## src/rtl/counter_enable_ctrl.sv

```systemverilog
// Control stage that sits in front of the 8-bit T-flip-flop counter.
// Start/stop/step/clear requests become a registered enable pulse and a
// registered active-low clear for the counter. A prescaler sets the enable
// rate while running; single-step mode issues exactly one enable pulse.
module counter_enable_ctrl #(
    parameter int unsigned PRESCALE_W = 8
) (
    input  logic                  clk,
    input  logic                  clear,
    input  logic                  start,
    input  logic                  stop,
    input  logic                  step,
    input  logic                  clr_req,
    input  logic [PRESCALE_W-1:0] prescale,
    output logic                  enable,
    output logic                  cnt_clear_n,
    output logic                  running,
    output logic [1:0]            state
);

    localparam logic [1:0] StIdle = 2'b00;
    localparam logic [1:0] StRun  = 2'b01;
    localparam logic [1:0] StStep = 2'b10;

    logic [1:0]            state_q, state_d;
    logic [PRESCALE_W-1:0] div_q, div_d;
    logic                  enable_q, enable_d;
    logic                  clear_n_q, clear_n_d;
    logic                  running_q;

    // Next-state logic; request priority is clr_req > stop > start > step.
    always_comb begin
        state_d   = state_q;
        div_d     = div_q;
        enable_d  = 1'b0;
        clear_n_d = ~clr_req;

        if (clr_req) begin
            // Counter clear wins over any pending pulse, including a STEP one.
            div_d = '0;
            if (state_q == StStep) begin
                state_d = StIdle;
            end
        end else begin
            case (state_q)
                StIdle: begin
                    if (stop) begin
                        state_d = StIdle;
                    end else if (start) begin
                        state_d = StRun;
                        div_d   = '0;
                    end else if (step) begin
                        state_d  = StStep;
                        enable_d = 1'b1;
                    end
                end
                StRun: begin
                    if (stop) begin
                        // A terminal count coinciding with stop is dropped.
                        state_d = StIdle;
                    end else if (div_q >= prescale) begin
                        // Live compare: lowering prescale below div fires at once,
                        // so div never has to wrap.
                        enable_d = 1'b1;
                        div_d    = '0;
                    end else begin
                        div_d = div_q + 1'b1;
                    end
                end
                StStep: begin
                    state_d = StIdle;
                end
                default: begin
                    state_d = StIdle;
                end
            endcase
        end
    end

    // State and output registers with synchronous active-high reset.
    always_ff @(posedge clk) begin
        if (clear) begin
            state_q   <= StIdle;
            div_q     <= '0;
            enable_q  <= 1'b0;
            clear_n_q <= 1'b0;
            running_q <= 1'b0;
        end else begin
            state_q   <= state_d;
            div_q     <= div_d;
            enable_q  <= enable_d;
            clear_n_q <= clear_n_d;
            running_q <= (state_d == StRun);
        end
    end

    assign enable      = enable_q;
    assign cnt_clear_n = clear_n_q;
    assign running     = running_q;
    assign state       = state_q;

endmodule

```

## config.mk

```make
export PLATFORM = asap7
export DESIGN_NAME = counter_enable_ctrl
export DESIGN_NICKNAME = d
export VERILOG_FILES = /design/src/rtl/counter_enable_ctrl.sv
export SDC_FILE = /design/constraint.sdc
export NUM_CORES = 1
export LEC_CHECK = 0
export ABC_AREA = 1
export BUFFER_PORTS_ARGS = -buffer_cell BUFx2_ASAP7_75t_R
export CAP_MARGIN = 10
export CORE_MARGIN = 3
export CORE_UTILIZATION = 49
export CORNER = BC
export CTS_BUF_LIST = BUFx4_ASAP7_75t_R
export DETAILED_ROUTE_END_ITERATION = 10
export GPL_ROUTABILITY_DRIVEN = 0
export HOLD_SLACK_MARGIN = 15.0
export PLACE_DENSITY = 0.73
export SETUP_SLACK_MARGIN = 40.0
export SLEW_MARGIN = 20
export SYNTH_ARGS = -nofsm -noshare
export SYNTH_HDL_FRONTEND = slang
export SYNTH_SLANG_ARGS = --single-unit
```

## constraint.sdc

```tcl
# times in ps, capacitances in fF
create_clock -name clk -period 219 [get_ports clk]
set_input_delay 21.9 -clock clk [delete_from_list [all_inputs] [get_ports clk]]
set_output_delay 21.9 -clock clk [all_outputs]
set_load 3 [all_outputs]
```

; Word level (Yosys, flattened, before mapping)
; Cells that the tools add are included.
[word_totals]
in_bits = 14
reg_bits = 13
elab_cells = 36
[op_classes]
bitwise_logic = 1
add_sub_neg = 1
magnitude_cmp = 1
n_reduce_logical = 4
mux = 18
eq_ne = 6
[op_table]
columns = op, n
row1 = $mux 8, 4
row2 = $pmux 8 s2, 1
row3 = $mux 2, 6
row4 = $add 8x1->8 const B, 1
row5 = $ge 8x8->1, 1
row6 = $ne 2x2->1 const B, 3
row7 = $mux 1, 5
row8 = $eq 2x1->1 const B, 2
row9 = $pmux 2 s2, 1
row10 = $reduce_and 4->1, 1
row11 = $eq 2x2->1 const B, 1
row12 = $logic_not 2->1, 1
row13 = $pmux 1 s2, 1
row14 = $reduce_bool 2->1, 1
row15 = $reduce_or 2->1, 1
row16 = $not 1->1, 1

; Depth between registers and ports, before layout
; Gate-level depths: netlist of the first run.
[depth]
depth_word = 6
ltp_mapped = 8

; Worst setup path after synthesis of the first run
; No wires, ideal clock.
[synth_path]
path_type = register to register
start = reg state_q[1] (netlist: state[1])
end = reg div_q[6]
path_stages_with_launch = 9
setup_ps = 11.0
setup_slack_ps = 49.1
arrival_ps = 158.8
path_cell_list = DFFHQNx1 > INVx5 > NOR2x2 > AND2x6 > NAND2x1 > NOR2x1 > NAND2x1 > XOR2x2 > NOR2x2
[synth_between]
elab_chain_cells = 3
word_cells_on_any_way = 8
cone_classes = eq/ne: 4 / mux: 1 / reduce/logical: 3
[synth_rtl]
columns = item, line
row1 = start: declaration, 25  ; logic [1:0] state_q, state_d;
row2 = start signal: assignment, 83  ; state_q <= StIdle;
row3 = start signal: assignment, 89  ; state_q <= state_d;
row4 = $eq 2x1->1 or $logic_not 2->1 (tied branches), 45  ; case (state_q)
row5 = $ne 2x2->1 (no line) or $reduce_bool 2->1 (tied branches), n/a
row6 = $reduce_and 4->1 (no line), n/a
row7 = end signal: assignment, 90  ; div_q <= div_d;
row8 = end: declaration, 26  ; logic [PRESCALE_W-1:0] div_q, div_d;
; Parallel ways exist; a longest one is shown, timed or not.
; A chain may end at the register's enable or synchronous reset.

; Worst setup path after layout of the first run
[layout_path]
start = reg div_q[1]
end = reg div_q[6]
[layout_between]
elab_chain_cells = 4
word_cells_on_any_way = 5
cone_classes = add/sub: 1 / order compare: 1 / mux: 3
[layout_rtl]
columns = item, line
row1 = $add 8x1->8 or $ge 8x8->1 (tied branches), "67, 61"
row2 = $mux 8 (*), 61  ; end else if (div_q >= prescale) begin
row3 = $mux 8 (*), 58  ; if (stop) begin
row4 = $pmux 8 s2 (*), 45
; Every way passes the cells marked *; elsewhere a longest branch is shown, timed or not. The select of a mux whose other input is x is not followed.

==> key figures, run 1 <==
Outcome
  • Status: finished, final reports clean

Place
  • Pre-CTS WS: between 30 and 40 ps
  • HPWL after DPL: around 200 microns
  • # placed instances: 155
  • Port bufs: 18

Critical path
  • FF-to-FF End: div_q[6]$_SDFFE_PP0P_
  • Crit path DAT: a little over 200 ps
  • Worst r2r path cells: 8
  • Nature of the critical path endpoint: flip-flop
  • FF-to-FF Start: div_q[1]$_SDFFE_PP0P_
  • Setup CP Type: reg -> reg
  • Reg2reg setup slack: 47 ps
  • Crit-path max FO: 4
  • Setup crit start kind: flip-flop
  • CP required: roughly 250 ps

Yosys
  • Synth cell types: 23
  • Flops & latches, synth: 13
  • Adder-cell share of the synthesized area: 0%
  • Simple-Gate Fraction of Synth Area: about two fifths
  • Cell count after synthesis: 103
  • Synth warnings: 1
  • Main combinational cell family by area after synthesis: simple AND/OR/NAND/NOR gates
  • Post-synthesis xor/xnor area fraction: between 10% and 20%
  • Synth Cell Area: ~13 sq um
  • Post-Syn Nets: 117
  • Compound-Gate Fraction of Synth Area: 9.49%
  • Post-synthesis average cell area: ~0.13 sq um
  • Sequential share of the synthesized area: 29.4%

Worst hold path
  • Hold_sp: clr_req
  • Hold Path Class: in -> reg
  • Worst hold path endpoint: state[0]$_SDFF_PP0_
  • Worst Hold Depth: 4

Floorplan
  • Die area: between 100 and 150 sq um
  • Row count: 18
  • Die Span X: 11.1 microns
  • Starting density of the core: between 50 and 60%
  • Die height: roughly 11 microns
  • Core Box Area: 24.7 sq um
  • Num ports: 19

Global routing
  • First-pass GRT wire length: 373 microns
  • Overflow after GRT: 0
  • Vias in the first global route: between 800 and 900
  • Total track usage: between 2 and 2.5%
  • Largest net degree at the start of global routing: 9

CTS
  • Worst-skew pair later-pin latency: roughly 37 ps
  • Clock sinks: 13
  • CTS Root Cell: BUFx4
  • Htree depth: 1
  • Clk slew on worst S/H paths: between 10 and 15 ps
  • Maximum root-to-sink buffer count: 2
  • CTS Buf Count: 3
  • TritonCTS clock tree: built

STA
  • Tmin final: ~170 ps
  • Slew HR: a little over four fifths
  • Slew Limit Fails: 0
  • Worst-Margin Slew: 49.8 ps
  • Post-route setup slack: approximately 47 ps
  • Fin. Hold Viols: 0
  • RSZ-0062 raised after global routing: false
  • Final setup vio count: 0
  • Setup TNS: 0 ps
  • Max Clock Freq: 5.80 GHz
  • Worst clock skew: ~1.5 ps
  • Share of the cycle needed by the critical path after routing: between 70% and 80%

Final layout
  • Share of layout cells above drive strength 1: 41.2%
  • Antenna cells: 0
  • Fillers: 137
  • Post-Layout Cell Count: 167
  • NumNets Final: between 100 and 150
  • Area delta synth->final: 25.1%

Route
  • DR WL M4: approximately 17 microns
  • Routed M2 length: about 84 microns
  • Via/cell ratio: just under 5
  • # DRC: 0
  • DRT iter0 DRCs: 16
  • Wirelength per Cell: approximately 1.4 microns
  • M3 WL: 103 microns
  • Vias: a little over 800
  • Total wire length: between 200 and 250 microns
  • Final antenna-violating net count: 0
  • Initial DRT Pass Iterations: 2

Power and ir drop
  • Max VDD drop: a little under 0.004 V
  • Pleak: between 10 and 15 nW
  • Total power: about 200 uW
  • Pwr per Cell Area: approximately 12000 nW/um^2

Job
  • Max-cap viol count: 0
-- stage by stage --
| step | hold WS (ps) | area [sq um] | util [%] |
|---|---|---|---|
| after CTS | 16.0 | 15.7 | 63.8 |
| final | 16.5 | 16.1 | 65.4 |
| after global placement | 41.8 | 15.0 | 60.7 |
| after global routing | 16.8 | 16.1 | 65.4 |
| after detailed placement | 41.0 | 15.0 | 60.7 |
| after floorplan | 24.4 | 12.9 | - |
-- power by group --
part           internal [mW]  switching (mW)
Combinational         0.0149          0.0177
Clock                 0.0434          0.0296
Sequential            0.0916         0.00157
Total                  0.150          0.0488
-- per-layer routing --
metal | vias to the layer above | track usage [%] | share of wire (%)
M4 | 16 | 1.26 | 7.4
M6 | 0 | 0 | 0
M1 | 363 | - | -
M7 | - | 0 | 0
M2 | 405 | 4.13 | 36
M3 | 28 | 4.58 | 45
M5 | 0 | 1.82 | 12
-- repair_timing --
action                     in CTS  in global routing
setup endpoints to repair       0                  2
resized for setup               0                  6
setup buffers                   0                  3
hold endpoints to repair        4                  0
hold buffers                    5                  0
-- critical path, cell delays in order (launching register included) --
cell and delay (ps):
DFFHQNx2 52, NOR2x2 14, NAND3x1 17, INVx1 14, NAND2x2 11, NOR2x1 13
NAND2x1 12, XOR2x2 23, NOR2x2 7
-- cells by family (layout without fill, tap and decap cells) --
| logic type | after synthesis | in the layout |
|---|---|---|
| xor+xnor | 11 | 11 |
| simple gates | 49 | 49 |
| compound gates | 11 | 11 |
| buf+inv | 19 | 47 |
| flops | 13 | 13 |
-- cell type report --
| type | count | area (sq um) | share of cell area (%) |
|---|---|---|---|
| multi-input combinational | 71 | 8.08 | 50.0 |
| timing repair buffer | 26 | 1.94 | 12.0 |
| sequential | 13 | 3.86 | 23.9 |
| inverter | 17 | 0.802 | 4.97 |
| tap | 36 | 1.05 | 6.50 |
| clock buffer | 4 | 0.408 | 2.53 |
-- placed cells by master, fill, tap and decap left out, drive strengths merged, types with 3 or more instances in the layout --
cell type   n
XNOR2       6
AOI21       3
NAND2      14
AO21        3
DFFHQN     13
BUF        30
NOR2       26
NAND3       3
XOR2        5
INV        17
-- flip-flops by register name, summed over array words and instances, names as in the netlist --
| name | count |
|---|---|
| running | 1 |
| div_q | 8 |
| state | 2 |
| cnt_clear_n | 1 |
| enable | 1 |
-- worst max path at each step --
stage / to / slack (ps) / from
2_1_floorplan: div_q[6]$_SDFFE_PP0P_ / 49 / state[1]$_SDFF_PP0_
3_3_place_gp: div_q[6]$_SDFFE_PP0P_ / 40 / div_q[0]$_SDFFE_PP0P_
3_5_place_dp: div_q[6]$_SDFFE_PP0P_ / 38 / div_q[1]$_SDFFE_PP0P_
4_1_cts: div_q[6]$_SDFFE_PP0P_ / 42 / div_q[1]$_SDFFE_PP0P_
5_1_grt: div_q[6]$_SDFFE_PP0P_ / 39 / div_q[1]$_SDFFE_PP0P_
6_report: div_q[6]$_SDFFE_PP0P_ / 47 / div_q[1]$_SDFFE_PP0P_
-- synthesized netlist by cell type (all sizes together) --
cell type  instances  share of area, %
XNOR2              6               7.8
NOR3               1               1.2
OAI21              2               1.8
BUF                2               2.3
INV               17               6.2
AOI21              3               2.7
AND2               2               2.0
NAND2             14               9.9
XOR2               5               6.2
OA21               1              0.79
AO22               1               1.0
AOI22              1               1.1
AND4               1              0.90
AND3               2               1.4
NAND3              3               3.7
AO21               3               2.0
DFFHQN            13                29
NOR2              26                19
Power figures use the tool's default switching activity.
==> run 2, diff against run 1 <==
==> constraint.sdc (replaced) <==
# times in ps, capacitances in fF
create_clock -name clk -period 172 [get_ports clk]
set_input_delay 17.2 -clock clk [delete_from_list [all_inputs] [get_ports clk]]
set_output_delay 17.2 -clock clk [all_outputs]
set_load 3 [all_outputs]
==> run 2 against run 1 <==
Net effect:
- combinational power up 53%
- register-to-register slack lost 37 ps
- critical path depth is the same
- fmax increased by 6.0%
- clock skew hardly changed
- sequential power is 27% higher
- hold slack improved by 1.5 ps
- clock power rose by 29%
- flip-flop and latch count unchanged
- sequential share of layout area fell by 2.6 points
- routed wire length up 16%
==> key figures, run 2 (same netlist as run 1, synthesis figures left out) <==
Route
  • DRT iter0 DRCs: 17 (was 16)
  • Wirelength per Cell: 1.45 microns (was 1.38 microns)
  • Final antenna-violating net count: 0 (unchanged)
  • Initial DRT Pass Iterations: 2 (unchanged)
  • Vias: 903 (was 812)
  • # DRC: 0 (unchanged)
  • Total wire length: 268 microns (was 231 microns)
  • M3 WL: 119 microns (was 103 microns)
  • Top Layer Used: M5 (unchanged)
  • DR WL M4: 36 microns (was 17 microns)
  • Via/cell ratio: 4.88 (was 4.86)
  • Routed M2 length: 98 microns (was 84 microns)

Place
  • HPWL after DPL: 202 microns (was 197 microns)
  • Port bufs: 18 (unchanged)
  • Pre-CTS WS: 1.50 ps (was 38.3 ps)

STA
  • RSZ-0062 raised after global routing: true (was false)
  • Fin. Hold Viols: 0 (unchanged)
  • Tmin final: 163 ps (was 172 ps)
  • Slew HR: 86.7% (was 84.4%)
  • Post-route setup slack: 9.42 ps (was 46.6 ps)
  • Worst-Margin Slew: 42.7 ps (was 49.8 ps)
  • Share of the cycle needed by the critical path after routing: 94.5% (was 78.7%)
  • Setup TNS: 0 ps (unchanged)
  • Worst clock skew: 1.52 ps (about the same)
  • Max Clock Freq: 6.15 GHz (was 5.80 GHz)
  • Final setup vio count: 0 (unchanged)
  • WHS: 18.0 ps (was 16.5 ps)
  • Slew Limit Fails: 0 (unchanged)

Critical path
  • FF-to-FF Start: div_q[1]$_SDFFE_PP0P_ (unchanged)
  • CP cell instances: NAND2x1, NAND2x1, NAND2x1, AOI21x1, OAI21x1, OAI21x1, NAND2x2, NOR2x1 (was NOR2x2, NAND3x1, INVx1, NAND2x2, NOR2x1, NAND2x1, XOR2x2, NOR2x2)
  • Max incr delay on CP: 53 ps (was 52 ps)
  • Nature of the critical path endpoint: flip-flop (unchanged)
  • Top cell by count, worst path: NAND2x1 (was NOR2x2)
  • Crit path DAT: 196 ps (was 201 ps)
  • CP required: 205 ps (was 248 ps)
  • Crit path max-delay cell type: DFFHQNx2 (unchanged)
  • Setup crit start kind: flip-flop (unchanged)
  • Crit-path max FO: 8 (was 4)
  • Launch point of the worst path: div_q[1]$_SDFFE_PP0P_ (unchanged)
  • Setup CP Type: reg -> reg (unchanged)

Power and ir drop
  • Pwr per Cell Area: 14500 nW/um^2 (was 12300 nW/um^2)
  • Pleak: 12.8 nW (was 10.2 nW)
  • Max VDD drop: 0.00664 V (was 0.00390 V)
  • Total power: 262 uW (was 199 uW)

Worst hold path
  • Hold Path Class: in -> reg (unchanged)
  • Hold_sp: step (was clr_req)

Job
  • Max-cap viol count: 0 (unchanged)

CTS
  • Worst-skew pair later-pin latency: 37 ps (about the same)
  • Maximum root-to-sink buffer count: 2 (unchanged)
  • CTS Root Cell: BUFx4 (unchanged)
  • Htree depth: 1 (unchanged)
  • Clock sinks: 13 (unchanged)
  • TritonCTS clock tree: built (unchanged)
  • CTS Buf Count: 3 (unchanged)
  • Clk slew on worst S/H paths: 13 ps (about the same)

Final layout
  • Fillers: 121 (was 137)
  • Most frequent cells in the layout: BUFx2, NOR2x1, BUFx3 (was BUFx2, NOR2x1, INVx1)
  • Antenna cells: 0 (unchanged)
  • Max reg flops: 8 (unchanged)
  • Area delta synth->final: 40.0% (was 25.1%)
  • Share of layout cells above drive strength 1: 50.3% (was 41.2%)
  • NumNets Final: 164 (was 146)
  • Largest Register: div_q (unchanged)
  • Most common cell after layout, fill and taps aside: BUFx2 (unchanged)

Floorplan
  • Die Span X: 11.1 microns (unchanged)
  • Row count: 18 (unchanged)
  • Starting density of the core: 52.3% (unchanged)
  • Core Box Area: 24.7 sq um (unchanged)
  • Die height: 11.1 microns (unchanged)
  • Die area: 124 sq um (unchanged)
  • Num ports: 19 (unchanged)

Global routing
  • Overflow after GRT: 0 (unchanged)
  • First-pass GRT wire length: 416 microns (was 373 microns)
  • Largest net degree at the start of global routing: 9 (unchanged)
  • Total track usage: 2.67% (was 2.40%)
  • Vias in the first global route: 945 (was 872)

Outcome
  • Status: finished, final reports clean (unchanged)
-- run 2: cell types whose count changed in the layout (fill, tap and decap cells not counted), sizes merged --
cell  delta
BUF     +18
-- run 2: final timing paths --
| kind | to | slack (ps) | cells past startpoint |
|---|---|---|---|
| setup reg to reg | div_q[0]$_SDFFE_PP0P_ | 9 | 8 |
| hold reg to reg | div_q[3]$_SDFFE_PP0P_ | 62 | 3 |
| setup / recovery | div_q[0]$_SDFFE_PP0P_ | 9 | 8 |
| hold / removal | enable$_SDFF_PP0_ | 18 | 5 |
-- run 2: area by class of cell --
cell class | count | area (sq um) | area share (%)
Clock buffer | 4 | 0.408 | 2.26
Timing Repair Buffer | 44 | 3.73 | 20.7
Sequential cell | 13 | 3.85 | 21.3
Inverter | 17 | 0.816 | 4.52
Multi-Input combinational cell | 71 | 8.21 | 45.4
Tap cell | 36 | 1.05 | 5.81
-- run 2: stage by stage --
stage | area [sq um] | utilization [%] | instances
2_1_floorplan | 13.0 | - | 103
3_3_place_gp | 15.8 | 63.9 | 163
3_5_place_dp | 15.8 | 63.9 | 163
4_1_cts | 17.7 | 71.7 | 182
5_1_grt | 18.1 | 73.2 | 185
6_report | 18.1 | 73.2 | 185
-- run 2: report_power, final --
part	internal, mW	leakage (nW)	switching [mW]	total [mW]
Combinational	0.0243	10.1	0.0255	0.0499
Sequential	0.116	2.32	0.00142	0.118
Clock	0.0553	0.304	0.0387	0.0941
-- run 2: layer usage --
metal / vias up / global-route usage (%)
M4: 8 / 2.29
M7: - / 0
M2: 462 / 4.79
M3: 35 / 4.95
M5: 0 / 1.11
M1: 398 / -
M6: 0 / 0
-- run 2: what timing repair did --
| action | 4_1_cts | 5_1_grt |
|---|---|---|
| pin swaps | 12 | 6 |
| setup buffers | 7 | 3 |
| hold endpoints to repair | 5 | 0 |
| resized for setup | 11 | 2 |
| setup endpoints to repair | 13 | 13 |
| hold buffers | 8 | 0 |
| cloned | 0 | 0 |
-- run 2: critical path: cells and delay by family, from the launching register on --
family,cells,cell delay (ps)
flops,1,53
compound gates,3,34
simple gates,5,71
